## config.mk

```make
export PLATFORM = ihp-sg13g2
export DESIGN_NAME = settle_monitor
export DESIGN_NICKNAME = d
export VERILOG_FILES = /design/src/rtl/settle_monitor_pkg.sv /design/src/rtl/settle_band_cmp.sv /design/src/rtl/settle_monitor.sv
export SDC_FILE = /design/constraint.sdc
export NUM_CORES = 1
export LEC_CHECK = 0
export BUFFER_PORTS_ARGS = -buffer_cell sg13g2_buf_4
export CAP_MARGIN = 0
export CORE_ASPECT_RATIO = 0.75
export CORE_MARGIN = 20
export CORE_UTILIZATION = 35
export CTS_CLUSTER_DIAMETER = 50
export DETAILED_ROUTE_END_ITERATION = 10
export GPL_TIMING_DRIVEN = 0
export SLEW_MARGIN = 20
export SYNTH_ARGS = -nofsm -noshare
export SYNTH_HDL_FRONTEND = slang
export SYNTH_HIERARCHICAL = 1
export SYNTH_SLANG_ARGS = --single-unit
```

## constraint.sdc

```tcl
create_clock -name emu_clk -period 3.6 [get_ports emu_clk]
set_input_delay 0.18 -clock emu_clk [delete_from_list [all_inputs] [get_ports emu_clk]]
set_output_delay 0.18 -clock emu_clk [all_outputs]
set_load 0.02 [all_outputs]
```

## src/rtl/settle_monitor_pkg.sv

```systemverilog
// settle_monitor_pkg: shared FSM state type and error-width helper for the settle monitor.
package settle_monitor_pkg;
  typedef enum logic [1:0] {IDLE, RUN, DONE_OK, DONE_TO} state_t;
  // One extra bit lets v_meas - target and its magnitude be represented without overflow.
  function automatic int err_w(input int w);
    return w + 1;
  endfunction
endpackage

```

## src/rtl/settle_band_cmp.sv

```systemverilog
// settle_band_cmp: registered |v_meas - target| <= tol compare with a qualifying valid.
//   clk, rst_n        : clock, async active-low reset
//   flush             : drop any sample presented this cycle (vld stays low)
//   sample_en         : v_meas is a new time step
//   v_meas, target    : signed raw fixed-point, common exponent
//   tol               : unsigned tolerance, same exponent
//   hit, vld          : compare result for the last qualified sample, and its one-cycle strobe
module settle_band_cmp
  import settle_monitor_pkg::*;
#(
  parameter int WIDTH = 25
) (
  input  logic                    clk,
  input  logic                    rst_n,
  input  logic                    flush,
  input  logic                    sample_en,
  input  logic signed [WIDTH-1:0] v_meas,
  input  logic signed [WIDTH-1:0] target,
  input  logic        [WIDTH-1:0] tol,
  output logic                    hit,
  output logic                    vld
);
  localparam int EW = err_w(WIDTH);
  logic signed [EW-1:0] err;
  logic        [EW-1:0] mag;
  logic hit_d, hit_q, vld_d, vld_q;
  always_comb begin
    err   = EW'(v_meas) - EW'(target);
    // |err| <= 2^WIDTH-1, so the negation never overflows at EW bits.
    mag   = err[EW-1] ? -err : err;
    hit_d = sample_en ? (mag <= {1'b0, tol}) : hit_q;
    vld_d = sample_en & ~flush;
  end
  always_ff @(posedge clk or negedge rst_n) begin
    if (!rst_n) begin
      hit_q <= 1'b0;
      vld_q <= 1'b0;
    end else begin
      hit_q <= hit_d;
      vld_q <= vld_d;
    end
  end
  assign hit = hit_q;
  assign vld = vld_q;
endmodule

```

## src/rtl/settle_monitor.sv

```systemverilog
// settle_monitor: decides whether a sampled path output settles within tol of target, reporting settle step or timeout.
//   emu_clk, emu_rst_n   : emulator clock, async active-low reset
//   start                : arm / re-arm a measurement (wins over everything else that cycle)
//   sample_en, v_meas    : qualified path output sample
//   target, tol          : settle target and tolerance, stable while busy
//   busy                 : measurement running
//   settled, timeout     : sticky results, mutually exclusive
//   in_band              : compare result of the most recent qualified sample
//   settle_steps         : 0-based step of the first sample of the final in-band run
module settle_monitor
  import settle_monitor_pkg::*;
#(
  parameter int WIDTH     = 25,
  parameter int CNT_W     = 16,
  parameter int HOLD      = 8,
  parameter int MAX_STEPS = 1000
) (
  input  logic                    emu_clk,
  input  logic                    emu_rst_n,
  input  logic                    start,
  input  logic                    sample_en,
  input  logic signed [WIDTH-1:0] v_meas,
  input  logic signed [WIDTH-1:0] target,
  input  logic        [WIDTH-1:0] tol,
  output logic                    busy,
  output logic                    settled,
  output logic                    timeout,
  output logic                    in_band,
  output logic        [CNT_W-1:0] settle_steps
);
  logic hit, vld;
  state_t state_d, state_q;
  logic busy_d, busy_q, settled_d, settled_q, timeout_d, timeout_q, in_band_d, in_band_q;
  logic [CNT_W-1:0] steps_d, steps_q, elapsed_d, elapsed_q, run_d, run_q, run_nx, el_nx;
  settle_band_cmp #(.WIDTH(WIDTH)) u_cmp (
    .clk(emu_clk), .rst_n(emu_rst_n), .flush(start), .sample_en(sample_en),
    .v_meas(v_meas), .target(target), .tol(tol), .hit(hit), .vld(vld)
  );
  always_comb begin
    state_d   = state_q;
    busy_d    = busy_q;
    settled_d = settled_q;
    timeout_d = timeout_q;
    in_band_d = in_band_q;
    steps_d   = steps_q;
    elapsed_d = elapsed_q;
    run_d     = run_q;
    run_nx    = hit ? run_q + CNT_W'(1) : '0;
    el_nx     = elapsed_q + CNT_W'(1);
    if (start) begin
      state_d   = RUN;
      busy_d    = 1'b1;
      settled_d = 1'b0;
      timeout_d = 1'b0;
      in_band_d = 1'b0;
      steps_d   = '0;
      elapsed_d = '0;
      run_d     = '0;
    end else if (vld) begin
      in_band_d = hit;
      if (state_q == RUN) begin
        steps_d   = (hit && run_q == '0) ? elapsed_q : steps_q;
        run_d     = run_nx;
        elapsed_d = el_nx;
        // Settling on the final allowed sample still counts as settled.
        if (run_nx == CNT_W'(HOLD)) begin
          state_d   = DONE_OK;
          busy_d    = 1'b0;
          settled_d = 1'b1;
        end else if (el_nx == CNT_W'(MAX_STEPS)) begin
          state_d   = DONE_TO;
          busy_d    = 1'b0;
          timeout_d = 1'b1;
        end
      end
    end
  end
  always_ff @(posedge emu_clk or negedge emu_rst_n) begin
    if (!emu_rst_n) begin
      state_q   <= IDLE;
      busy_q    <= 1'b0;
      settled_q <= 1'b0;
      timeout_q <= 1'b0;
      in_band_q <= 1'b0;
      steps_q   <= '0;
      elapsed_q <= '0;
      run_q     <= '0;
    end else begin
      state_q   <= state_d;
      busy_q    <= busy_d;
      settled_q <= settled_d;
      timeout_q <= timeout_d;
      in_band_q <= in_band_d;
      steps_q   <= steps_d;
      elapsed_q <= elapsed_d;
      run_q     <= run_d;
    end
  end
  assign busy         = busy_q;
  assign settled      = settled_q;
  assign timeout      = timeout_q;
  assign in_band      = in_band_q;
  assign settle_steps = steps_q;
endmodule

```

==> impl_results.html, run 1 <==
<table>
<tr><th>Metric</th><th>Value</th></tr>
<tr><th colspan="2">Status</th></tr>
<tr><td>Run status</td><td>completed</td></tr>
<tr><th colspan="2">Setup path</th></tr>
<tr><td>Crit path arrival time</td><td>3480 ps</td></tr>
<tr><td>Most prevalent standard cell on the critical path</td><td>sg13g2_buf_1</td></tr>
<tr><td>Worst setup SP type</td><td>input port</td></tr>
<tr><td>CP Data Required Time</td><td>3650 ps</td></tr>
<tr><td>CP Capture Type</td><td>flop</td></tr>
<tr><td>Worst Path Max Fanout</td><td>8</td></tr>
<tr><td>Cell with the largest stage delay on the worst path</td><td>sg13g2_a221oi_1</td></tr>
<tr><td>Worst setup path category</td><td>input port to flop</td></tr>
<tr><td>Largest incremental delay on the critical path</td><td>220 ps</td></tr>
<tr><th colspan="2">Power and ir drop</th></tr>
<tr><td>Leakage component of the power</td><td>1162 nW</td></tr>
<tr><td>Power density cells</td><td>132.9 nW/um^2</td></tr>
<tr><td>Largest voltage drop on the vdd net</td><td>0.004797 V</td></tr>
<tr><td>Total Power Consumption</td><td>1.798 mW</td></tr>
<tr><th colspan="2">Clocking</th></tr>
<tr><td>Clk sink count</td><td>56</td></tr>
<tr><td>Root buffer cell</td><td>sg13g2_buf_8</td></tr>
<tr><td>CTS clk-pin slew, worst paths</td><td>30 ps</td></tr>
<tr><td>Clock tree from TritonCTS</td><td>built</td></tr>
<tr><td>Worst-skew pair later-pin latency</td><td>180 ps</td></tr>
<tr><td>Maximum level of the CTS H-tree</td><td>3</td></tr>
<tr><td>Number of clock buffers inserted by TritonCTS</td><td>9</td></tr>
<tr><td>Maximum buffer depth of the clock tree</td><td>2</td></tr>
<tr><th colspan="2">Drt</th></tr>
<tr><td>Number of vias per cell after detailed routing</td><td>6.296</td></tr>
<tr><td>Routed vias</td><td>7026</td></tr>
<tr><td>Detailed-router iteration count before antenna repair</td><td>4</td></tr>
<tr><td>Metal4 Wirelength</td><td>684 um</td></tr>
<tr><td>Drt initial violations</td><td>411</td></tr>
<tr><td>Antenna violation net count after detailed routing</td><td>0</td></tr>
<tr><td>Metal2 wire length</td><td>13.83 mm</td></tr>
<tr><td>Length of routed Metal3 wiring</td><td>12.35 mm</td></tr>
<tr><td>Final wirelength</td><td>26.87 mm</td></tr>
<tr><td>Wire length per cell after detailed routing</td><td>24.07 um</td></tr>
<tr><td>Post-route DRC</td><td>0</td></tr>
<tr><th colspan="2">Global route</th></tr>
<tr><td>Global-route usage over all layers</td><td>7.090%</td></tr>
<tr><td>Number of antenna violations at the first check in global routing</td><td>0</td></tr>
<tr><td>Maximum number of pins on one net before global-route repair</td><td>9</td></tr>
<tr><td>First-pass GRT wire length</td><td>41.93 mm</td></tr>
<tr><td>Number of global-route vias before repair</td><td>6876</td></tr>
<tr><td>Leftover overflow at the end of global routing</td><td>0</td></tr>
<tr><th colspan="2">STA</th></tr>
<tr><td>Unrepaired setup endpoints after global routing</td><td>yes</td></tr>
<tr><td>Slew @ Worst Pin</td><td>394.3 ps</td></tr>
<tr><td>Final hold slack</td><td>150.3 ps</td></tr>
<tr><td>Number of max-fanout violations in the final report</td><td>0</td></tr>
<tr><td>Count of final max-slew check failures</td><td>0</td></tr>
<tr><td>Maximum frequency from static timing analysis</td><td>0.2918 GHz</td></tr>
<tr><td>Post-route minimum period</td><td>3427 ps</td></tr>
<tr><td>Final period util</td><td>95.20%</td></tr>
<tr><td>Final setup skew</td><td>3.746 ps</td></tr>
<tr><td>Setup-violating endpoint count in the final report</td><td>0</td></tr>
<tr><td>Slew margin rel.</td><td>84.27%</td></tr>
<tr><td>Number of failing hold endpoints at the final stage</td><td>0</td></tr>
<tr><th colspan="2">Synth</th></tr>
<tr><td>Seq cells post-synth</td><td>56</td></tr>
<tr><td>Primary FF master, synth</td><td>sg13g2_dfrbpq_1</td></tr>
<tr><td>Synthesized area</td><td>11220 um^2</td></tr>
<tr><td>Register area share after synthesis</td><td>24.45%</td></tr>
<tr><td>Count of different cell masters after synthesis</td><td>37</td></tr>
<tr><td>YS warnings</td><td>4</td></tr>
<tr><td>Post-synthesis instance total</td><td>925</td></tr>
<tr><td>Average cell area after synthesis</td><td>12.13 um^2</td></tr>
<tr><td>Number of nets produced by synthesis</td><td>1004</td></tr>
<tr><th colspan="2">Floorplanning</th></tr>
<tr><td>Core Region</td><td>31210 um^2</td></tr>
<tr><td>Die area</td><td>48130 um^2</td></tr>
<tr><td>Site row count</td><td>40</td></tr>
<tr><td>Count of pins on the block boundary</td><td>99</td></tr>
<tr><td>TAP cells</td><td>0</td></tr>
<tr><td>Starting density of the core</td><td>35.95%</td></tr>
<tr><td>Vertical extent of the die</td><td>195.1 um</td></tr>
<tr><td>Width of the chip</td><td>246.7 um</td></tr>
<tr><th colspan="2">Finish</th></tr>
<tr><td>Area added between synthesis and finish</td><td>20.60%</td></tr>
<tr><td>Post-Layout Cell Count</td><td>1116</td></tr>
<tr><td>Net total in the final layout</td><td>1197</td></tr>
<tr><td>Total of fill cells in the finished design</td><td>2016</td></tr>
<tr><td>Share of post-route cells with drive strength above 1</td><td>13.08%</td></tr>
<tr><td>Post-route core utilization</td><td>43.36%</td></tr>
<tr><td>Total area of multi-input combinational cells</td><td>7914 um^2</td></tr>
<tr><td>Footprint of the flip-flops and latches</td><td>2743 um^2</td></tr>
<tr><td>Post-layout instance area</td><td>13530 um^2</td></tr>
<tr><td>Number of antenna cells inserted</td><td>0</td></tr>
<tr><th colspan="2">Placement</th></tr>
<tr><td>Area of placed instances</td><td>12710 um^2</td></tr>
<tr><td>DP Cell Count</td><td>1042</td></tr>
<tr><td>Half-perimeter wire length after detailed placement</td><td>21.69 mm</td></tr>
<tr><td>Placer congestion estimate</td><td>0.5292</td></tr>
<tr><td>PortBufs</td><td>88</td></tr>
<tr><th colspan="2">Min path</th></tr>
<tr><td>Classification of the worst-slack hold path</td><td>input port to flop</td></tr>
<tr><th colspan="2">Job</th></tr>
<tr><td>Max-cap viol count</td><td>0</td></tr>
</table>
## synth_stat cells, types with 11 or more instances
cell type | count | area share, %
sg13g2_a21o_1 | 27 | 3.1
sg13g2_a21oi_1 | 52 | 4.2
sg13g2_a221oi_1 | 30 | 3.9
sg13g2_a22oi_1 | 17 | 1.6
sg13g2_and2_1 | 18 | 1.5
sg13g2_and3_1 | 15 | 1.7
sg13g2_and4_1 | 12 | 1.6
sg13g2_buf_1 | 27 | 1.7
sg13g2_buf_2 | 11 | 0.89
sg13g2_dfrbpq_1 | 56 | 24
sg13g2_inv_1 | 44 | 2.1
sg13g2_mux2_1 | 17 | 2.7
sg13g2_nand2_1 | 110 | 7.1
sg13g2_nand2b_1 | 40 | 3.2
sg13g2_nand3_1 | 52 | 4.2
sg13g2_nand4_1 | 27 | 2.6
sg13g2_nor2_1 | 90 | 5.8
sg13g2_nor2b_1 | 28 | 2.3
sg13g2_nor3_1 | 37 | 3.0
sg13g2_nor4_1 | 15 | 1.5
sg13g2_o21ai_1 | 84 | 6.8
sg13g2_or2_1 | 22 | 1.8
sg13g2_xnor2_1 | 43 | 5.6
sg13g2_xor2_1 | 16 | 2.1
## area by class of cell
type / count / area share [%]
buffer: 39 / 2.628
clock buffer: 9 / 1.569
inverter: 45 / 1.850
multi-input combinational: 783 / 58.49
sequential: 56 / 20.27
timing repair buffer: 184 / 15.19
## worst max-delay path, delay by kind of cell
| kind | cells | cell delay (ps) |
|---|---|---|
| AO/OA/AOI/OAI | 8 | 1010 |
| buffers and inverters | 14 | 1160 |
| AND/OR/NAND/NOR | 9 | 1070 |
## path summary, 6_finish.rpt
| path | startpoint | slack (ps) | cells after the start | to |
|---|---|---|---|---|
| worst max-delay path | target[0] | 170 | 31 | u_cmp/hit |
| worst min-delay path | start | 150 | 2 | u_cmp/vld |
| worst max register to register | u_cmp/hit | 1830 | 9 | settle_steps[8] |
| worst min register to register | settle_steps[3] | 300 | 2 | settle_steps[3] |
| max in group asynchronous | emu_rst_n | 2660 | 4 | run_q[2] |
| min in group asynchronous | emu_rst_n | 380 | 2 | settle_steps[5] |
## stage by stage
stage                     setup TNS, ps  setup WS (ps)
after floorplan                       0          529.2
after global placement           -236.4         -236.4
after detailed placement         -706.5         -706.5
after CTS                             0          3.916
after global routing             -95.17         -95.17
final                                 0          172.9
## layout by cell type, fill, tap and decap left out, types with 7 or more instances in the layout
cell type / synthesis / layout
sg13g2_dfrbpq_1: 56 / 56
sg13g2_and2_1: 18 / 17
sg13g2_xnor2_1: 43 / 43
sg13g2_a22oi_1: 17 / 17
sg13g2_buf_8: 2 / 12
sg13g2_o21ai_1: 84 / 84
sg13g2_or3_1: 7 / 7
sg13g2_nor3_1: 37 / 37
sg13g2_nand2b_1: 40 / 40
sg13g2_and3_1: 15 / 15
sg13g2_and4_1: 12 / 12
sg13g2_a21oi_1: 52 / 48
sg13g2_nand2_1: 110 / 110
sg13g2_nor2b_1: 28 / 27
sg13g2_nand3_1: 52 / 52
sg13g2_nand4_1: 27 / 27
sg13g2_inv_1: 44 / 44
sg13g2_nor2_1: 90 / 90
sg13g2_buf_4: 1 / 93
sg13g2_or2_1: 22 / 22
sg13g2_mux2_1: 17 / 17
sg13g2_buf_2: 11 / 17
sg13g2_a21o_1: 27 / 25
sg13g2_a221oi_1: 30 / 30
sg13g2_xor2_1: 16 / 16
sg13g2_buf_1: 27 / 109
sg13g2_nor4_1: 15 / 14
## logic make-up after synthesis
kind of cell    count (synthesis)  share of synthesized area (%)
compound gates                212                          19.84
xor+xnor                       59                          7.633
buf+inv                        86                          5.385
flops                          56                          24.45
mux                            17                          2.749
simple gates                  495                          39.94
## registers in the layout (all words and copies together), names as in the netlist
name / count
busy: 1
elapsed_q: 16
in_band: 1
run_q: 16
settle_steps: 16
settled: 1
state_q: 2
timeout: 1
u_cmp/hit: 1
u_cmp/vld: 1
## what timing repair did
| action | CTS | global route |
|---|---|---|
| setup buffers | 25 | 48 |
| endpoints found under the setup margin | 1 | 1 |
| endpoints found under the hold margin | 0 | 0 |
| resized for setup | 6 | 25 |
| hold buffers | 0 | 0 |
| pin swaps | 17 | 38 |
## power breakdown
part | internal [mW] | switching, mW
clock | 0.184 | 0.144
sequential | 0.847 | 0.00480
combinational | 0.280 | 0.338
## layer usage
layer,part of all wire [%],track usage (%),vias up
Metal1,-,-,3711
Metal2,51,16.82,3180
Metal3,46,11.99,135
Metal4,2.5,0.05405,0
Metal5,0,0,-
Note: power is estimated with default switching activity, not from simulation.
==> inputs of run 2 (changes only) <==
--- a/config.mk
+++ b/config.mk
@@ -5,14 +5,15 @@
 export SDC_FILE = /design/constraint.sdc
 export NUM_CORES = 1
 export LEC_CHECK = 0
+export ABC_AREA = 1
 export BUFFER_PORTS_ARGS = -buffer_cell sg13g2_buf_4
 export CAP_MARGIN = 0
 export CORE_ASPECT_RATIO = 0.75
 export CORE_MARGIN = 20
 export CORE_UTILIZATION = 35
-export CTS_CLUSTER_DIAMETER = 50
 export DETAILED_ROUTE_END_ITERATION = 10
 export GPL_TIMING_DRIVEN = 0
+export HOLD_SLACK_MARGIN = 0.08
 export SLEW_MARGIN = 20
 export SYNTH_ARGS = -nofsm -noshare
 export SYNTH_HDL_FRONTEND = slang
==> run 2 against run 1 <==
  * Combinational power down 20%
  * Highest routed layer unchanged
  * Critical path depth up 1
  * Via count down 30%
==> impl_results.html, run 2 <==
<table>
<tr><th>Metric</th><th>Value</th></tr>
<tr><th colspan="2">Drt</th></tr>
<tr><td>Antenna violation net count after detailed routing</td><td>0 (unchanged)</td></tr>
<tr><td>Wire length per cell after detailed routing</td><td>20.95 um (-13%)</td></tr>
<tr><td>Number of vias per cell after detailed routing</td><td>5.533 (-12%)</td></tr>
<tr><td>Final wirelength</td><td>18.71 mm (-30%)</td></tr>
<tr><td>Routed vias</td><td>4941 (-30%)</td></tr>
<tr><td>Detailed-router iteration count before antenna repair</td><td>4 (unchanged)</td></tr>
<tr><td>Drt initial violations</td><td>133 (-68%)</td></tr>
<tr><td>Post-route DRC</td><td>0 (unchanged)</td></tr>
<tr><th colspan="2">Setup path</th></tr>
<tr><td>Largest incremental delay on the critical path</td><td>220 ps (about the same)</td></tr>
<tr><td>Reg-to-Reg Start</td><td>elapsed_q[0]</td></tr>
<tr><td>Reg2reg setup slack</td><td>1510 ps (-320 ps)</td></tr>
<tr><td>Worst Path Max Fanout</td><td>4 (-4)</td></tr>
<tr><td>Number of cells on the worst reg-to-reg path</td><td>15 (+6)</td></tr>
<tr><td>FF-to-FF End</td><td>timeout</td></tr>
<tr><td>Worst setup path category</td><td>input port to flop</td></tr>
<tr><td>Worst setup SP type</td><td>input port</td></tr>
<tr><td>CP Data Required Time</td><td>3660 ps (about the same)</td></tr>
<tr><td>End point of the critical path</td><td>u_cmp/hit</td></tr>
<tr><td>Cell with the largest stage delay on the worst path</td><td>sg13g2_o21ai_1</td></tr>
<tr><td>Critical Path Start</td><td>v_meas[1]</td></tr>
<tr><td>CP Capture Type</td><td>flop</td></tr>
<tr><td>Crit path arrival time</td><td>3580 ps (+100 ps)</td></tr>
<tr><td>Most prevalent standard cell on the critical path</td><td>sg13g2_nand2b_2</td></tr>
<tr><th colspan="2">Clocking</th></tr>
<tr><td>Maximum buffer depth of the clock tree</td><td>2 (unchanged)</td></tr>
<tr><td>Number of clock buffers inserted by TritonCTS</td><td>9 (unchanged)</td></tr>
<tr><td>Clock tree from TritonCTS</td><td>built</td></tr>
<tr><td>CTS clk-pin slew, worst paths</td><td>30 ps (about the same)</td></tr>
<tr><td>Root buffer cell</td><td>sg13g2_buf_8</td></tr>
<tr><td>CTS Hold Bufs</td><td>0 (unchanged)</td></tr>
<tr><td>Maximum level of the CTS H-tree</td><td>3 (unchanged)</td></tr>
<tr><td>Clk sink count</td><td>56 (unchanged)</td></tr>
<tr><td>Worst-skew pair later-pin latency</td><td>180 ps (about the same)</td></tr>
<tr><th colspan="2">STA</th></tr>
<tr><td>Unrepaired setup endpoints after global routing</td><td>yes</td></tr>
<tr><td>Final hold slack</td><td>142.7 ps (-7.635 ps)</td></tr>
<tr><td>Post-route minimum period</td><td>3515 ps (+87.55 ps)</td></tr>
<tr><td>Count of final max-slew check failures</td><td>0 (unchanged)</td></tr>
<tr><td>Number of max-fanout violations in the final report</td><td>0 (unchanged)</td></tr>
<tr><td>Final setup skew</td><td>2.807 ps (-0.9395 ps)</td></tr>
<tr><td>Smallest setup slack after layout</td><td>85.32 ps (-87.55 ps)</td></tr>
<tr><td>Number of failing hold endpoints at the final stage</td><td>0 (unchanged)</td></tr>
<tr><td>Maximum frequency from static timing analysis</td><td>0.2845 GHz (-2.5%)</td></tr>
<tr><td>Setup-violating endpoint count in the final report</td><td>0 (unchanged)</td></tr>
<tr><td>Final period util</td><td>97.63% (+2.4 points)</td></tr>
<tr><td>Slew margin rel.</td><td>86.78% (+2.5 points)</td></tr>
<tr><td>Slew @ Worst Pin</td><td>331.4 ps (-62.94 ps)</td></tr>
<tr><th colspan="2">Job</th></tr>
<tr><td>Max-cap viol count</td><td>0 (unchanged)</td></tr>
<tr><th colspan="2">Global route</th></tr>
<tr><td>Global-route usage over all layers</td><td>6.347% (-0.74 points)</td></tr>
<tr><td>Number of global-route vias before repair</td><td>5072 (-26%)</td></tr>
<tr><td>Maximum number of pins on one net before global-route repair</td><td>9 (unchanged)</td></tr>
<tr><td>First-pass GRT wire length</td><td>29.53 mm (-30%)</td></tr>
<tr><td>Number of antenna violations at the first check in global routing</td><td>0 (unchanged)</td></tr>
<tr><td>Leftover overflow at the end of global routing</td><td>0 (unchanged)</td></tr>
<tr><th colspan="2">Finish</th></tr>
<tr><td>Top library cells by usage in the layout, fill and taps aside</td><td>171 x sg13g2_nand2_1, 97 x sg13g2_buf_4, 84 x sg13g2_inv_1, 60 x sg13g2_nor2_1, 57 x sg13g2_buf_1</td></tr>
<tr><td>Total of fill cells in the finished design</td><td>1525 (-24%)</td></tr>
<tr><td>Post-Layout Cell Count</td><td>893 (-20%)</td></tr>
<tr><td>Net total in the final layout</td><td>974 (-19%)</td></tr>
<tr><td>Number of antenna cells inserted</td><td>0 (unchanged)</td></tr>
<tr><td>Share of post-route cells with drive strength above 1</td><td>19.60% (+6.5 points)</td></tr>
<tr><td>Area added between synthesis and finish</td><td>25.74%</td></tr>
<tr><td>Commonest non-fill, non-tap cell in the layout</td><td>sg13g2_nand2_1</td></tr>
<tr><th colspan="2">Min path</th></tr>
<tr><td>Hold path start</td><td>start</td></tr>
<tr><td>Classification of the worst-slack hold path</td><td>input port to flop</td></tr>
<tr><th colspan="2">Power and ir drop</th></tr>
<tr><td>Internal power consumption</td><td>1.292 mW (-1.4%)</td></tr>
<tr><td>Largest voltage drop on the vdd net</td><td>0.001423 V (-70%)</td></tr>
<tr><td>Combinational share of power</td><td>28.8% (-5.6 points)</td></tr>
<tr><td>Part of the power in the clock network</td><td>19.3% (+1.0 points)</td></tr>
<tr><td>Total Power Consumption</td><td>1.724 mW (-4.1%)</td></tr>
<tr><td>Power density cells</td><td>158.5 nW/um^2 (+19%)</td></tr>
<tr><td>Leakage component of the power</td><td>869.4 nW (-25%)</td></tr>
<tr><td>Net switching power</td><td>0.4312 mW (-11%)</td></tr>
<tr><td>Sequential Power Share</td><td>51.9% (+4.5 points)</td></tr>
<tr><td>Switching part of the total</td><td>25.01% (-2.0 points)</td></tr>
<tr><th colspan="2">Placement</th></tr>
<tr><td>Worst Setup Slack post-DPL</td><td>-408.5 ps (+298.1 ps)</td></tr>
<tr><td>Placer congestion estimate</td><td>0.5318 (+0.49%)</td></tr>
<tr><td>Half-perimeter wire length after detailed placement</td><td>15.40 mm (-29%)</td></tr>
<tr><td>PortBufs</td><td>98 (+11%)</td></tr>
<tr><td>DP Cell Count</td><td>848 (-19%)</td></tr>
<tr><th colspan="2">Synth</th></tr>
<tr><td>Primary FF master, synth</td><td>sg13g2_dfrbpq_1</td></tr>
<tr><td>Synthesized area</td><td>8649 um^2 (-23%)</td></tr>
<tr><td>YS warnings</td><td>4 (unchanged)</td></tr>
<tr><td>Leading cell type by number of instances after synthesis</td><td>sg13g2_nand2_1</td></tr>
<tr><td>Largest cells by area after synthesis</td><td>sg13g2_dfrbpq_1 32%, sg13g2_nand2_1 16%, sg13g2_xnor2_1 8.2%</td></tr>
<tr><td>Dominant cell type by area after synthesis</td><td>sg13g2_dfrbpq_1</td></tr>
<tr><td>Average cell area after synthesis</td><td>11.82 um^2 (-2.6%)</td></tr>
<tr><td>Share of the synthesized area in the top cell type</td><td>31.72% (+7.3 points)</td></tr>
<tr><td>Register area share after synthesis</td><td>31.72% (+7.3 points)</td></tr>
<tr><td>Post-synthesis instance total</td><td>732 (-21%)</td></tr>
<tr><td>Number of nets produced by synthesis</td><td>811 (-19%)</td></tr>
<tr><td>Count of different cell masters after synthesis</td><td>28 (-24%)</td></tr>
<tr><td>Seq cells post-synth</td><td>56 (unchanged)</td></tr>
<tr><td>Commonest cells post-synth</td><td>188 x sg13g2_nand2_1, 85 x sg13g2_inv_1, 61 x sg13g2_nor2_1, 56 x sg13g2_dfrbpq_1</td></tr>
<tr><th colspan="2">Floorplanning</th></tr>
<tr><td>TAP cells</td><td>0 (unchanged)</td></tr>
<tr><td>Die area</td><td>39020 um^2 (-19%)</td></tr>
<tr><td>Count of pins on the block boundary</td><td>99 (unchanged)</td></tr>
<tr><td>Width of the chip</td><td>221.5 um (-10%)</td></tr>
<tr><td>Vertical extent of the die</td><td>176.1 um (-9.7%)</td></tr>
<tr><td>Site row count</td><td>35 (-13%)</td></tr>
<tr><td>Core Region</td><td>23940 um^2 (-23%)</td></tr>
<tr><td>Starting density of the core</td><td>36.13% (+0.17 points)</td></tr>
<tr><th colspan="2">Status</th></tr>
<tr><td>Run status</td><td>completed</td></tr>
</table>
-- run 2: changes by cell type in the layout (fill, tap and decap cells not counted), moves of 25 or more --
cell             previous run  this run
sg13g2_nor3_1              37        10
sg13g2_a21o_1              25         0
sg13g2_o21ai_1             84        52
sg13g2_nor2_1              90        60
sg13g2_nand2_1            110       171
sg13g2_inv_1               44        84
sg13g2_buf_1              109        57
sg13g2_nand2_2              0        32
sg13g2_a221oi_1            30         2
-- run 2: cell type report --
class                      instances  area [um^2]  share of cell area, %
timing repair buffer             152         1894                  17.42
sequential                        56         2743                  25.23
clock buffer                       9        212.3                  1.952
buffer                            10        108.9                  1.001
multi-input combinational        576         5398                  49.63
inverter                          90        518.9                  4.771
-- run 2: how the worst min path moves through the flow --
stage	cells past startpoint	slack, ps	to
after floorplan	1	230	u_cmp/vld
after global placement	2	280	elapsed_q[9]
after detailed placement	2	280	settle_steps[15]
after CTS	2	130	u_cmp/vld
after global routing	2	130	u_cmp/vld
final	2	140	u_cmp/vld
-- run 2: what timing repair did --
item	in CTS	in global routing
resized for setup	6	30
setup buffers	1	37
pin swaps	2	25
endpoints found under the setup margin	1	1
-- run 2: cell families after synthesis --
kind of cell | synth area share, %
flip-flops | 31.72
XOR/XNOR | 10.57
AND/OR/NAND/NOR | 40.82
AO/OA/AOI/OAI | 10.11
buffers and inverters | 6.776
-- run 2: critical path, delay by kind of cell --
family          cells  cell delay, ps
simple gates       26            2800
compound gates      2             260
buf+inv             3             210
xor+xnor            1             120
-- run 2: routing by layer --
layer | GRT usage, % | wire [um]
Metal2 | 13.76 | 9404
Metal3 | 11.64 | 9138
Metal4 | 0.1699 | 165
Metal5 | 0 | 0
-- run 2: power by group through the flow --
stage | Clock (mW) | Sequential, mW | Combinational (mW)
after floorplan | 0 | 0.902 | 0.312
after global routing | 0.358 | 0.896 | 0.555
after global placement | 0 | 0.902 | 0.443
final | 0.332 | 0.895 | 0.497
after CTS | 0.338 | 0.895 | 0.459
after detailed placement | 0 | 0.903 | 0.454
-- run 2: per-stage QoR --
step | setup TNS (ps) | area, um^2 | util [%]
after CTS | 0 | 10440 | 43.61
final | 0 | 10880 | 45.43
after floorplan | 0 | 8649 | -
after global placement | -81.65 | 10070 | 42.07
after detailed placement | -408.5 | 10200 | 42.61
after global routing | -234.0 | 10880 | 45.43
